File: src/rtl/tl_pkg.sv
// tl_pkg: shared phase/requester types and round-robin helper for intersection_scheduler
package tl_pkg;
    typedef enum logic [2:0] {
        ALL_RED   = 3'd0,
        NS_GREEN  = 3'd1,
        NS_YELLOW = 3'd2,
        EW_GREEN  = 3'd3,
        EW_YELLOW = 3'd4,
        PED_WALK  = 3'd5,
        FLASH     = 3'd6
    } phase_t;
    typedef enum logic [1:0] {
        NS  = 2'd0,
        EW  = 2'd1,
        PED = 2'd2
    } requester_t;
    // Nearest pending requester after last in NS->EW->PED order; NS when none pend.
    // pend is indexed by requester_t.
    function automatic requester_t rr_grant(input requester_t last, input logic [2:0] pend);
        requester_t c;
        rr_grant = NS;
        for (int i = 3; i >= 1; i--) begin
            c = requester_t'(2'((int'(last) + i) % 3));
            if (pend[c]) rr_grant = c;
        end
    endfunction
endpackage

File: src/rtl/tick_prescaler.sv
// tick_prescaler: divides clk down to a one-cycle tick every TICK_DIV cycles
// Ports: clk, rst_n (async, active-low); tick high while the count equals TICK_DIV-1.
module tick_prescaler #(
    parameter int TICK_DIV = 27_000_000
) (
    input  logic clk,
    input  logic rst_n,
    output logic tick
);
    localparam int W = TICK_DIV > 1 ? $clog2(TICK_DIV) : 1;
    logic [W-1:0] r_cnt;
    assign tick = r_cnt == W'(TICK_DIV - 1);
    always_ff @(posedge clk or negedge rst_n) begin
        if (!rst_n) r_cnt <= '0;
        else        r_cnt <= tick ? '0 : r_cnt + W'(1);
    end
endmodule

File: src/rtl/intersection_scheduler.sv
// intersection_scheduler: shares one green among NS road, EW road and a pedestrian crossing
// Macro TL_NIGHT_FLASH_EN adds input night and a flashing-yellow FLASH phase.
// Ports: clk, rst_n (async, active-low); car_ns/car_ew sensor levels; ped_req button;
//        ns_*/ew_* red/yellow/green lamps, walk lamp, ped_wait latch, phase debug code.
module intersection_scheduler
    import tl_pkg::*;
#(
    parameter int TICK_DIV  = 27_000_000,
    parameter int GREEN_MIN = 5,
    parameter int GREEN_MAX = 20,
    parameter int YELLOW_T  = 3,
    parameter int ALLRED_T  = 1,
    parameter int WALK_T    = 8
) (
    input  logic       clk,
    input  logic       rst_n,
    input  logic       car_ns,
    input  logic       car_ew,
    input  logic       ped_req,
`ifdef TL_NIGHT_FLASH_EN
    input  logic       night,
`endif
    output logic       ns_red,
    output logic       ns_yellow,
    output logic       ns_green,
    output logic       ew_red,
    output logic       ew_yellow,
    output logic       ew_green,
    output logic       walk,
    output logic       ped_wait,
    output logic [2:0] phase
);
    localparam int EMAX = GREEN_MAX > WALK_T ? GREEN_MAX : WALK_T;
    localparam int EWID = $clog2(EMAX + 1);
    if (TICK_DIV < 1 || GREEN_MIN < 1 || GREEN_MAX < 1 || YELLOW_T < 1 || ALLRED_T < 1 || WALK_T < 1) begin : g_bad_param
        $error("intersection_scheduler: every timing parameter must be >= 1");
    end
    phase_t          r_phase;
    requester_t      r_last;
    logic [EWID-1:0] r_elapsed;
    logic            r_ped_wait;
    phase_t          w_next;
    requester_t      w_last_next;
    logic            w_tick;
    logic [31:0]     w_el1;
    logic            w_ns_go;
    logic            w_ew_go;
    logic            w_ped_enter;
    logic            w_ped_open;
    logic            w_fl;
    logic            w_fy;
    tick_prescaler #(.TICK_DIV(TICK_DIV)) u_tick (
        .clk  (clk),
        .rst_n(rst_n),
        .tick (w_tick)
    );
    // Ticks completed in the current phase, counting the tick now being taken.
    assign w_el1   = 32'(r_elapsed) + 32'd1;
    assign w_ns_go = (car_ew || r_ped_wait) && (w_el1 >= 32'(GREEN_MAX) || (w_el1 >= 32'(GREEN_MIN) && !car_ns));
    assign w_ew_go = (car_ns || r_ped_wait) && (w_el1 >= 32'(GREEN_MAX) || (w_el1 >= 32'(GREEN_MIN) && !car_ew));
    always_comb begin
        w_next      = r_phase;
        w_last_next = r_last;
        case (r_phase)
            ALL_RED:
                if (w_el1 >= 32'(ALLRED_T)) begin
                    w_last_next = rr_grant(r_last, {r_ped_wait, car_ew, car_ns});
                    w_next      = w_last_next == NS ? NS_GREEN : w_last_next == EW ? EW_GREEN : PED_WALK;
                end
            NS_GREEN:  w_next = w_ns_go ? NS_YELLOW : NS_GREEN;
            NS_YELLOW: w_next = w_el1 >= 32'(YELLOW_T) ? ALL_RED : NS_YELLOW;
            EW_GREEN:  w_next = w_ew_go ? EW_YELLOW : EW_GREEN;
            EW_YELLOW: w_next = w_el1 >= 32'(YELLOW_T) ? ALL_RED : EW_YELLOW;
            PED_WALK:  w_next = w_el1 >= 32'(WALK_T) ? ALL_RED : PED_WALK;
            default:   w_next = ALL_RED;
        endcase
`ifdef TL_NIGHT_FLASH_EN
        if (night) begin
            w_next      = FLASH;
            w_last_next = r_last;
        end
`endif
    end
    assign w_ped_enter = w_tick && w_next == PED_WALK && r_phase != PED_WALK;
`ifdef TL_NIGHT_FLASH_EN
    logic r_flash;
    assign w_ped_open = r_phase != PED_WALK && r_phase != FLASH;
    assign w_fl       = r_phase == FLASH;
    assign w_fy       = w_fl && r_flash;
    // Re-armed to 1 on every tick outside FLASH so the first flash tick shows yellow.
    always_ff @(posedge clk or negedge rst_n) begin
        if (!rst_n)      r_flash <= 1'b1;
        else if (w_tick) r_flash <= w_fl ? !r_flash : 1'b1;
    end
`else
    assign w_ped_open = r_phase != PED_WALK;
    assign w_fl       = 1'b0;
    assign w_fy       = 1'b0;
`endif
    always_ff @(posedge clk or negedge rst_n) begin
        if (!rst_n) begin
            r_phase    <= ALL_RED;
            r_last     <= PED;
            r_elapsed  <= '0;
            r_ped_wait <= 1'b0;
        end else begin
            if (w_tick) begin
                r_phase   <= w_next;
                r_last    <= w_last_next;
                r_elapsed <= w_next != r_phase ? '0 : r_elapsed == EWID'(EMAX) ? r_elapsed : r_elapsed + EWID'(1);
            end
            r_ped_wait <= w_ped_enter ? 1'b0 : (ped_req && w_ped_open) ? 1'b1 : r_ped_wait;
        end
    end
    assign ns_green  = r_phase == NS_GREEN;
    assign ns_yellow = r_phase == NS_YELLOW || w_fy;
    assign ns_red    = !(ns_green || r_phase == NS_YELLOW || w_fl);
    assign ew_green  = r_phase == EW_GREEN;
    assign ew_yellow = r_phase == EW_YELLOW || w_fy;
    assign ew_red    = !(ew_green || r_phase == EW_YELLOW || w_fl);
    assign walk      = r_phase == PED_WALK;
    assign ped_wait  = r_ped_wait;
    assign phase     = r_phase;
endmodule

File: config.mk
export PLATFORM = ihp-sg13g2
export DESIGN_NAME = intersection_scheduler
export DESIGN_NICKNAME = d
export VERILOG_FILES = /design/src/rtl/tl_pkg.sv /design/src/rtl/tick_prescaler.sv /design/src/rtl/intersection_scheduler.sv
export SDC_FILE = /design/constraint.sdc
export NUM_CORES = 1
export LEC_CHECK = 0
export BUFFER_PORTS_ARGS = -buffer_cell sg13g2_buf_2
export CORE_ASPECT_RATIO = 2
export CORE_MARGIN = 20
export CORE_UTILIZATION = 50
export CTS_CLUSTER_DIAMETER = 150
export CTS_CLUSTER_SIZE = 6
export DETAILED_ROUTE_END_ITERATION = 10
export GPL_TIMING_DRIVEN = 0
export PLACE_DENSITY_LB_ADDON = 0.15
export SYNTH_ARGS = -nofsm -noshare
export SYNTH_HDL_FRONTEND = slang
export SYNTH_HIERARCHICAL = 1
export SYNTH_SLANG_ARGS = --single-unit
File: constraint.sdc
create_clock -name clk -period 1.85 [get_ports clk]
set_input_delay 0.37 -clock clk [delete_from_list [all_inputs] [get_ports clk]]
set_output_delay 0.37 -clock clk [all_outputs]
set_load 0.05 [all_outputs]
* Word-level counts from Yosys, hierarchy flattened
Index checks and enable logic that the tools add are counted.
Cells by class: multiplexer cells 25, reduce and logical (&&, ||, !) cells 22, divide/modulo/power cells 3, equal/unequal tests 12, $lt $le $gt $ge 8, add/sub/neg operators 6
Operator list (count):
- $mod A32 B3 Y32 const B | 3
- $add A25 B1 Y25 const B | 1
- $eq A25 B25 Y1 const B | 1
- $mux W25 | 1
- $mux W3 | 6
- $pmux W3 S6 | 1
- $mux W2 | 7
- $mux W5 | 2
- $eq A3 B3 Y1 const B | 3
- $lt A2 B3 Y1 const B | 3
- $logic_and A1 B1 Y1 | 7
- $add A2 B2 Y3 const B | 2
- $add A5 B1 Y6 const B | 1
- $bmux W1 S2 | 3
- $eq A3 B2 Y1 const B | 2
- $ge A6 B1 Y1 const B | 1
- $ge A6 B2 Y1 const B | 1
- $ge A6 B3 Y1 const B | 1
- $ge A6 B4 Y1 const B | 1
- $ge A6 B5 Y1 const B | 1
- $logic_or A1 B1 Y1 | 6
- $add A5 B1 Y5 const B | 1
- $eq A5 B5 Y1 const B | 1
- $mux W1 | 5
- 12 further kinds | 15
Storage, ports and cells: bits of input ports 5, register bits after elaboration 36, output and inout port bits 11, word-level logic and storage cells 81

* Longest topological paths before layout
Gate-level depths: netlist of the first run.
depth in word-level cells 18, mapped depth 10, mapped depth without buffers 7

* Cells and area by module
The synthesis of the first run kept the hierarchy.
Modules (own cells, without submodules):
- tick_prescaler | cells each 132, area an instance 2336.9 µm², times used 1, seq. area each 1224.7 µm²
- intersection_scheduler | cells each 122, area an instance 1689.1 µm², times used 1, seq. area each 538.9 µm²

* Worst setup path before layout of the first run
No wires, ideal clock.
kind flip-flop to output port, from register r_phase[1] (netlist: phase[1]), to output port ns_red, data arrival time 1.341 ns, path buffers 1, setup slack 0.139 ns, required time 1.480 ns, stages on the path, launching flop included 5, path through dfrbpq_1 buf_8 nor2b_2 nor2b_1 nor2_1
Between the ends: longest elaborated chain between the ends 3, elaborated cells on any way between the ends 4, those cells by class 2 x eq/ne; 2 x reduce/logical
Ends and longest elaborated chain:
- start, declared | line intersection_scheduler.sv:38 | phase_t r_phase;
- start signal, assigned | line intersection_scheduler.sv:108 | r_phase <= w_next;
- $eq A3 B2 Y1
- net ns_yellow | line intersection_scheduler.sv:24 | output logic ns_yellow,
- $logic_or A1 B1 Y1 | line intersection_scheduler.sv:117 | assign ns_red = !(ns_green || r_phase == NS_YELLOW || w_fl);
- $logic_not A1 Y1 | line intersection_scheduler.sv:117
- end, declared | line intersection_scheduler.sv:23 | output logic ns_red,
The timed path passes the listed nets, and every way through them passes these cells.

* Worst setup path after layout of the first run
from register u_tick.r_cnt[1], to register r_elapsed[4]
Between the ends: longest elaborated chain between the ends 2
Ends and longest elaborated chain:
- start, declared | line tick_prescaler.sv:11 | logic [W-1:0] r_cnt;
- start signal, assigned | line tick_prescaler.sv:15 | else r_cnt <= tick ? '0 : r_cnt + W'(1);
- $eq A25 B25 Y1 | line tick_prescaler.sv:12 | assign tick = r_cnt == W'(TICK_DIV - 1);
- net w_tick | line intersection_scheduler.sv:44 | logic w_tick;
- $reduce_and A2 Y1 (no line)
- end signal, assigned | line intersection_scheduler.sv:110 | r_elapsed <= w_next != r_phase ? '0 : r_elapsed == EWID'(EMAX) ? r_elapsed : r_elapsed + EWID'(1);
- end, declared | line intersection_scheduler.sv:40 | logic [EWID-1:0] r_elapsed;
The timed path passes the listed nets, and every way through them passes these cells. A chain may end at the register's enable or synchronous reset.

==> impl_metrics.toml, run 1 <==
[yosys]
ys_ff_latch = 36
ys_seq_area_frac = 0.438
syn-num-nets = 259
yosys_warnings = 4
syn_avg_cell_area_um2 = 15.9
synth-simple-area-share = 0.342
ys_types = 35
postSynthCellCount = 254
synth_comb_area_leader = "simple AND/OR/NAND/NOR gates"
synth.area.mux_share = 0.00451
synth-compound-area-share = 0.0892
synth_top_area_frac = 0.438
synthTopCellsByArea = "dfrbpq_1 (44%), nand4_1 (5.7%), nand3_1 (4.1%)"
synthXorXnorAreaFrac = 0.0505
yosysTopAreaCell = "dfrbpq_1"
syn_area_um2 = 4030

[floorplanning]
die_area_um2 = 17300
die_w_um = 103
ioPinCount = 16
core-area_um2 = 7610
dieHeight_um = 167
initial_core_util = 0.529
num_tap_cells = 0
row_count = 32

[job]
max_cap_viol_count = 0

[setup_path]
critPathArrivalTime_ns = 1.80
crit_family = "simple AND/OR/NAND/NOR gates"
worstPathMaxFanout = 8
path_cells = "and4_1 > buf_2 > nand2_1 > nor4_2 > buf_2 > buf_8 > buf_4 > inv_2 > buf_8 > buf_4 > nor3_2 > nand4_1 > nand3_1"
worst_ep_required_time_ns = 1.95
rr_endpoint = "r_elapsed[4]"
end_kind = "flip-flop"
r2r_start = "u_tick/r_cnt[1]"
ff2ff_setup_slack_ns = 0.15
worstSetupStartpoint = "u_tick/r_cnt[1]"
worstSetupPathDepth = 13
slowest_stage = "dfrbpq_1"
critPathCapture = "r_elapsed[4]"
max_stage_delay_ns = 0.23
worst_setup_path_start_kind = "flip-flop"
critPathBufInv = 7
critPathKind = "flip-flop to flip-flop"
r2r.worst_path.cells = 13

[timing]
worst_slack_ns = 0.154
hold_violations = 0
setup_viol = 0
post-route-period-util = 0.917
fin_crit_ns = 1.70
fmax_mhz = 590
slew_headroom = 0.898
whs_ns = 0.290
skew_ns = 0.00647
slew_violations = 0
tightestPinTransition_ns = 0.255
drv_fanout = 0

[clock_network]
cts_tree = "done"
clock_latency_ns = 0.22
clock_sinks = 36
cts_buffers = 9
ctsLongestPathBuffers = 2
clock-root-buffer = "buf_4"
hold_buffers = 0
clk_pin_slew_ns = 0.04
htree_levels = 3

[cells_and_area]
fillers = 419
nets = 306
layout-drive-gt1-share = 0.188
antenna_cells = 0
stdcell_count = 303
area_delta_synth_final_pct = 12.2

[placed_design]
dp.cells = 285
placement.io_buffers = 15
place.detailed.hpwl_um = 5550
post-place-ws_ns = -0.277
place_congestion = 0.500

[grt]
grt_max_degree = 9
metal4_usage = 0.00501
gr-usage-metal3 = 0.0741
antenna_found_initial = 0
grt_remaining_overflow = 0
grt.busiest_layer = "Metal2"
grt_pass1_wl_um = 12000
metal2_usage = 0.193
grt_usage = 0.0639
grt_pass1_vias = 1921

[min_path]
hp-start = "u_tick/r_cnt[0]"
min_path_type = "flip-flop to flip-flop"

[route]
vias = 2011
drc = 0
wl_um = 7500
wl_per_cell_um = 24.8
vias_per_cell = 6.64
drt_first_iter_violations = 171
first_pass_iters = 4
detail-route-antenna-nets = 0

[run_status]
status = "completed"

[pwr]
clkPwrFrac = 0.265
power.switching_mw = 0.206
power.share.combinational = 0.015
switching_share = 0.145
seqPwrFrac = 0.720
p_leak_nw = 214
p_int_mw = 1.21
cellPowerDensity_nw_per_um2 = 313
peakVddDrop_uv = 4020
-- worst min-delay path by stage --
| stage | end | cells past startpoint | slack [ns] |
|---|---|---|---|
| floorplan | u_tick/r_cnt[5] | 1 | 0.27 |
| global placement | u_tick/r_cnt[3] | 1 | 0.28 |
| detailed placement | u_tick/r_cnt[5] | 1 | 0.28 |
| CTS | u_tick/r_cnt[5] | 1 | 0.29 |
| global route | u_tick/r_cnt[0] | 1 | 0.30 |
| finish | u_tick/r_cnt[0] | 1 | 0.29 |
-- cells by family (layout without fill, tap and decap cells) --
family                    Yosys count  in the layout
muxes                               1              1
xor gates and xnor gates           14             14
and+or+nand+nor                   139            139
AOI/OAI and AO/OA                  37             37
DFF                                36             36
buffers and inverters              27             76
-- state kept, by name, indices dropped and copies added (netlist names) --
| register | count |
|---|---|
| u_tick/r_cnt | 25 |
| ped_wait | 1 |
| phase | 3 |
| r_last | 2 |
| r_elapsed | 5 |
-- cell usage after synthesis --
master    number
xnor2_1       10
dfrbpq_1      36
buf_2          4
inv_1         13
a22oi_1        4
nor3_2         3
a221oi_1       2
nand3b_1       3
and2_1        13
o21ai_1       14
buf_4          1
buf_1          3
nor3_1         7
nor4_2         2
nand4_1       21
xor2_1         4
a21oi_1       16
or2_1          2
nand2b_1       2
mux2_1         1
or3_2          1
buf_16         1
nor2b_2        2
nor2_2         2
and3_1         4
and4_1         6
nor2_1        21
nand2_2        1
nor4_1         2
or3_1          5
nor2b_1        7
buf_8          5
nand2_1       17
nand3_1       18
a21oi_2        1
-- routing by layer --
metal   share of wire  wire (um)
Metal5              0          0
Metal4          0.086        645
Metal3           0.32       2430
Metal2           0.59       4430
-- power by group through the flow --
stage	clock, mW	sequential, mW	combinational (mW)
after global routing	0.420	1.02	0.0238
final	0.376	1.02	0.0215
after CTS	0.381	1.02	0.0217
after detailed placement	0	1.03	0.0215
after floorplan	0	1.03	0.00376
after global placement	0	1.03	0.0182
-- what timing repair did --
| item | in CTS | in global routing |
|---|---|---|
| setup buffers | 3 | 3 |
| endpoints found under the setup margin | 7 | 5 |
| resized for setup | 2 | 11 |
| pin swaps | 1 | 1 |
-- worst reg2reg max path: stages (launching register included) --
cell	delay, ns
dfrbpq_1	0.23
and4_1	0.18
buf_2	0.11
nand2_1	0.09
nor4_2	0.16
buf_2	0.14
buf_8	0.09
buf_4	0.11
inv_2	0.06
buf_8	0.08
buf_4	0.09
nor3_2	0.09
nand4_1	0.10
nand3_1	0.06
-- stage by stage --
stage / TNS (ns) / cell area, um2 / utilization / total power [mW]
2_1_floorplan: 0 / 4030 / - / 1.03
3_3_place_gp: 0 / 4160 / 0.547 / 1.05
4_1_cts: 0 / 4450 / 0.585 / 1.42
5_1_grt: -0.0134 / 4520 / 0.594 / 1.46
6_report: 0 / 4520 / 0.594 / 1.42
3_5_place_dp: -1.04 / 4280 / 0.563 / 1.05
-- placed cells by master, fill, tap and decap left out, types with 2 or more instances in the layout --
cell type,synthesis,final
dfrbpq_1,36,32
buf_1,3,21
nor2_1,21,21
nand4_1,21,21
buf_2,4,19
nand3_1,18,18
nand2_1,17,17
inv_1,13,16
a21oi_1,16,16
o21ai_1,14,14
and2_1,13,13
buf_4,1,12
xnor2_1,10,10
nor2b_1,7,7
buf_8,5,6
nor3_1,7,6
and4_1,6,5
or3_1,5,5
nor3_2,3,4
a22oi_1,4,4
and3_1,4,4
xor2_1,4,4
dfrbpq_2,0,4
nand3b_1,3,3
nor2b_2,2,2
nor2_2,2,2
nand2b_1,2,2
nor4_1,2,2
or2_1,2,2
nor4_2,2,2
a221oi_1,2,2
-- area by class of cell --
type | count | area, um2 | share of cell area
buffer | 13 | 243 | 0.0538
clock buffer | 9 | 131 | 0.0289
clock inverter | 4 | 21.8 | 0.00482
inverter | 13 | 72.6 | 0.0161
multi-input combinational | 191 | 1970 | 0.435
sequential | 36 | 1770 | 0.392
timing repair buffer | 37 | 312 | 0.0691
No activity file was read; power rests on OpenSTA's default activity.
==> run 2: changes to the inputs <==
--- a/config.mk
+++ b/config.mk
@@ -6,9 +6,8 @@
 export NUM_CORES = 1
 export LEC_CHECK = 0
 export BUFFER_PORTS_ARGS = -buffer_cell sg13g2_buf_2
-export CORE_ASPECT_RATIO = 2
 export CORE_MARGIN = 20
-export CORE_UTILIZATION = 50
+export CORE_UTILIZATION = 60
 export CTS_CLUSTER_DIAMETER = 150
 export CTS_CLUSTER_SIZE = 6
 export DETAILED_ROUTE_END_ITERATION = 10
==> run 2 against run 1 <==
Compared with the run above: sequential share of layout area is 0.58 points higher; routed wire length is 13% lower; clock skew is 0.0016 ns lower; register-to-register slack worse by 0.02 ns; clock-buffer cell count stayed put; cell count is 1.7% lower; maximum frequency is 1.1% lower; clock power is 4% lower; critical path type unchanged; largest power group unchanged.
==> impl_metrics.toml, run 2 (synthesized netlist as in run 1, its figures left out) <==
[min_path]
hp-start = "u_tick/r_cnt[0]"
min_path_type = "flip-flop to flip-flop"

[route]
top_layer = "Metal5"
dr_wl_metal3_um = 2830
wl_per_cell_um = 21.8
first_pass_iters = 4
vias_per_cell = 6.51
wl_um = 6490
drt_first_iter_violations = 123
detail-route-antenna-nets = 0
wl_metal2_um = 3400
vias = 1939
drc = 0
wl_metal4_um = 253

[grt]
antenna_found_initial = 0
grt_remaining_overflow = 0
grt_pass1_vias = 1963
grt_usage = 0.0656
grt_max_degree = 9
grt_pass1_wl_um = 10900

[setup_path]
end_kind = "flip-flop"
worst_ep_required_time_ns = 1.96
worst_setup_path_start_kind = "flip-flop"
worstPathMaxFanout = 8
worstSetupStartpoint = "u_tick/r_cnt[14]"
critPathArrivalTime_ns = 1.83
r2r_start = "u_tick/r_cnt[14]"
critPathKind = "flip-flop to flip-flop"

[timing]
skew_ns = 0.00484
post-route-period-util = 0.927
slew_headroom = 0.908
hold_violations = 0
tightestPinTransition_ns = 0.232
fmax_mhz = 583
slew_violations = 0
setup_viol = 0
drv_fanout = 0
rsz0062_at_grt = "false"
fin_crit_ns = 1.71

[cells_and_area]
nets = 301
final_common_cell = "dfrbpq_1"
area_delta_synth_final_pct = 10.3
largest_register = "u_tick/r_cnt"
final_core_util = 0.720
antenna_cells = 0
layout_common_cells = "dfrbpq_1 (34), nor2_1 (21), nand4_1 (21), buf_2 (21), nand3_1 (18)"
layout-drive-gt1-share = 0.178
largest_reg_flops = 25
fin_area_um2 = 4440
fillers = 300

[clock_network]
clock_sinks = 36
clock_latency_ns = 0.23
cts_buffers = 9
htree_levels = 3
ctsLongestPathBuffers = 2
clk_pin_slew_ns = 0.04
clock-root-buffer = "buf_4"
cts_tree = "done"

[pwr]
switching_share = 0.136
p_int_mw = 1.21
cellPowerDensity_nw_per_um2 = 315
seqPwrFrac = 0.728
p_leak_nw = 130
clkPwrFrac = 0.258
power.switching_mw = 0.191
peakVddDrop_uv = 3090
power.share.combinational = 0.015

[floorplanning]
ioPinCount = 16
core-area_um2 = 6170
dieHeight_um = 122
row_count = 20
die_w_um = 122
num_tap_cells = 0
initial_core_util = 0.653
die_area_um2 = 14900

[run_status]
status = "completed"

[job]
max_cap_viol_count = 0

[placed_design]
place_congestion = 0.482
dpl-instance-area_um2 = 4280
place.detailed.hpwl_um = 4950
placement.io_buffers = 15
## run 2: power by group through the flow
| stage | clock, mW | sequential (mW) | combinational (mW) |
|---|---|---|---|
| floorplan | 0 | 1.03 | 0.00376 |
| global route | 0.407 | 1.02 | 0.0226 |
| finish | 0.361 | 1.02 | 0.0206 |
| CTS | 0.371 | 1.02 | 0.0210 |
| global placement | 0 | 1.03 | 0.0176 |
| detailed placement | 0 | 1.03 | 0.0210 |
## run 2: critical path, cell delays in order (launching register included)
cell	delay, ns
dfrbpq_1	0.24
and4_2	0.27
nand2_1	0.09
nor4_2	0.21
buf_8	0.13
buf_2	0.12
inv_2	0.07
buf_8	0.08
buf_2	0.11
nor3_1	0.12
nand4_1	0.10
nand3_1	0.06
## run 2: what timing repair did
item	4_1_cts	5_1_grt
hold buffers	0	0
cloned	0	0
endpoints found under the hold margin	0	0
setup buffers	1	0
endpoints found under the setup margin	5	5
pin swaps	1	1
gates resized for setup	1	5
## run 2: final timing paths
path                            slack [ns]  cells past startpoint          endpoint
max in group asynchronous             0.81                      4  u_tick/r_cnt[23]
worst min register to register        0.28                      1   u_tick/r_cnt[0]
worst max-delay path                  0.14                     11      r_elapsed[4]
min in group asynchronous             0.48                      2  u_tick/r_cnt[10]
worst max register to register        0.14                     11      r_elapsed[4]
worst min-delay path                  0.28                      1   u_tick/r_cnt[0]
## run 2: through the flow
step           std cells  setup slack [ns]  power (mW)  setup TNS, ns  hold slack (ns)
2_1_floorplan        254             0.139        1.03              0            0.269
3_3_place_gp         269             0.219        1.05              0            0.280
3_5_place_dp         285            -0.148        1.05         -0.415            0.287
4_1_cts              299          0.000393        1.41              0            0.301
5_1_grt              298            0.0269        1.45              0            0.304
6_report             298             0.135        1.40              0            0.283
## run 2: metal layers
layer,GRT usage,vias up
Metal4,0.00130,2
Metal3,0.108,60
Metal5,0,-
Metal2,0.159,863
Metal1,-,1014
## run 2: layout make-up
| cell class | count | area [um2] | area share |
|---|---|---|---|
| multi-input combinational | 191 | 1960 | 0.441 |
| sequential | 36 | 1770 | 0.398 |
| timing repair buffer | 32 | 263 | 0.0592 |
| inverter | 13 | 72.6 | 0.0163 |
| clock buffer | 9 | 131 | 0.0294 |
| buffer | 13 | 229 | 0.0515 |
| clock inverter | 4 | 21.8 | 0.00490 |
==> run 3: changes to the inputs <==
--- a/config.mk
+++ b/config.mk
@@ -13,6 +13,7 @@
 export DETAILED_ROUTE_END_ITERATION = 10
 export GPL_TIMING_DRIVEN = 0
 export PLACE_DENSITY_LB_ADDON = 0.15
+export REMOVE_ABC_BUFFERS = 1
 export SYNTH_ARGS = -nofsm -noshare
 export SYNTH_HDL_FRONTEND = slang
 export SYNTH_HIERARCHICAL = 1
==> run 3 against run 2 <==
Compared with the run above: maximum frequency grew 2.7%; cell count shrank 3.7%; clock skew shrank 0.0015 ns; worst hold slack gained 0.014 ns; routed wire length grew 0.74%; clock-buffer cell count is the same; total power grew 0.35%; flip-flop and latch count is the same; sequential share of layout area grew 2.0 points; largest power group unchanged; highest routed layer unchanged.
==> impl_metrics.toml, run 3 (synthesized netlist as in run 1, its figures left out) <==
[grt]
grt_pass1_vias = 1901
antenna_found_initial = 0
grt_usage = 0.0647
grt_remaining_overflow = 0
grt_pass1_wl_um = 10700
grt_max_degree = 9

[setup_path]
path_cells = "and4_1 > nand3_1 > nor4_2 > buf_1 > inv_1 > buf_1 > nor2_1 > nand4_1 > a22oi_1"
end_kind = "flip-flop"
crit_top_cell = "buf_1"
max_stage_delay_ns = 0.26
worst_ep_required_time_ns = 1.94
critPathKind = "flip-flop to flip-flop"
worstSetupStartpoint = "u_tick/r_cnt[10]"
r2r_start = "u_tick/r_cnt[10]"
ff2ff_setup_slack_ns = 0.18
worstPathMaxFanout = 8
worst_setup_path_start_kind = "flip-flop"
critPathArrivalTime_ns = 1.76
r2r.worst_path.cells = 9
slowest_stage = "and4_1"
rr_endpoint = "r_elapsed[3]"
critPathCapture = "r_elapsed[3]"

[floorplanning]
die_area_um2 = 14900
initial_core_util = 0.653
core-area_um2 = 6170
num_tap_cells = 0
row_count = 20
die_w_um = 122
dieHeight_um = 122
ioPinCount = 16

[cells_and_area]
regArea_um2 = 1760
largest_reg_flops = 25
final_common_cell = "dfrbpq_1"
fin_area_um2 = 4220
fillers = 307
largest_register = "u_tick/r_cnt"
layout_common_cells = "dfrbpq_1 (36), nor2_1 (21), nand4_1 (21)"
layout-drive-gt1-share = 0.125
antenna_cells = 0
nets = 290
multi_input_area_um2 = 1960
area_delta_synth_final_pct = 4.73

[clock_network]
post-cts-setup-buffer-count = 0
clk_pin_slew_ns = 0.04
clock-root-buffer = "buf_4"
cts_tree = "done"
htree_levels = 3
clock_latency_ns = 0.22
hold_buffers = 0
cts_buffers = 9
ctsResizeCount = 0
ctsLongestPathBuffers = 2
clock_sinks = 36

[route]
wl_per_cell_um = 22.8
first_pass_iters = 5
vias = 1897
detail-route-antenna-nets = 0
drt_first_iter_violations = 140
wl_um = 6540
drc = 0
vias_per_cell = 6.61

[timing]
fmax_mhz = 599
hold_violations = 0
post-route-period-util = 0.902
tightestPinTransition_ns = 0.375
slew_violations = 0
fin_crit_ns = 1.67
setup_viol = 0
skew_ns = 0.00336
slew_headroom = 0.851
setup_tns_ns = 0
drv_fanout = 0
rsz0062_at_grt = "false"

[placed_design]
place.detailed.hpwl_um = 4930
dpl-instance-area_um2 = 4060
placement.io_buffers = 15
place_congestion = 0.488

[pwr]
peakVddDrop_uv = 5750
cellPowerDensity_nw_per_um2 = 333
p_leak_nw = 141
finalPower_mw = 1.41

[job]
max_cap_viol_count = 0

[run_status]
status = "completed"

[min_path]
min_path_type = "flip-flop to flip-flop"
## run 3: area by class of cell
cell class                 instances  area share
timing repair buffer              34      0.0650
clock buffer                       9      0.0310
inverter                          13      0.0168
clock inverter                     4     0.00516
multi-input combinational        191       0.464
sequential                        36       0.418
## run 3: report_power, final
group / internal, mW / switching, mW
Clock: 0.185 / 0.182
Combinational: 0.00688 / 0.0143
Sequential: 1.02 / 0.000638
Total: 1.21 / 0.197
## run 3: critical path: cells and delay by family, from the launching register on
kind	cells	cell delay, ns
AND/OR/NAND/NOR	5	0.78
buffers and inverters	3	0.41
AO/OA/AOI/OAI	1	0.11
flip-flops	1	0.24
## run 3: how the worst min path moves through the flow
stage / from / slack [ns] / cells after the start / to
floorplan: u_tick/r_cnt[5] / 0.27 / 1 / u_tick/r_cnt[5]
global placement: u_tick/r_cnt[5] / 0.28 / 1 / u_tick/r_cnt[5]
detailed placement: u_tick/r_cnt[3] / 0.29 / 1 / u_tick/r_cnt[3]
CTS: u_tick/r_cnt[3] / 0.30 / 1 / u_tick/r_cnt[3]
global route: u_tick/r_cnt[3] / 0.31 / 1 / u_tick/r_cnt[3]
finish: u_tick/r_cnt[3] / 0.30 / 1 / u_tick/r_cnt[3]
## run 3: per-stage QoR
step                utilization  hold slack, ns  setup slack, ns  cells
floorplan                     -           0.269            0.120    240
global placement          0.636           0.280           -0.372    255
detailed placement        0.659           0.288            0.220    274
CTS                       0.684           0.299            0.207    287
global route              0.684           0.310           0.0743    287
finish                    0.684           0.297            0.181    287
## run 3: per-layer routing
metal / vias up / share of wire / GRT usage / routed length, um
Metal1: 988 / - / - / -
Metal3: 44 / 0.46 / 0.111 / 3000
Metal4: 2 / 0.029 / 0 / 188
Metal5: - / 0.0029 / 0 / 19
Metal2: 863 / 0.51 / 0.153 / 3330
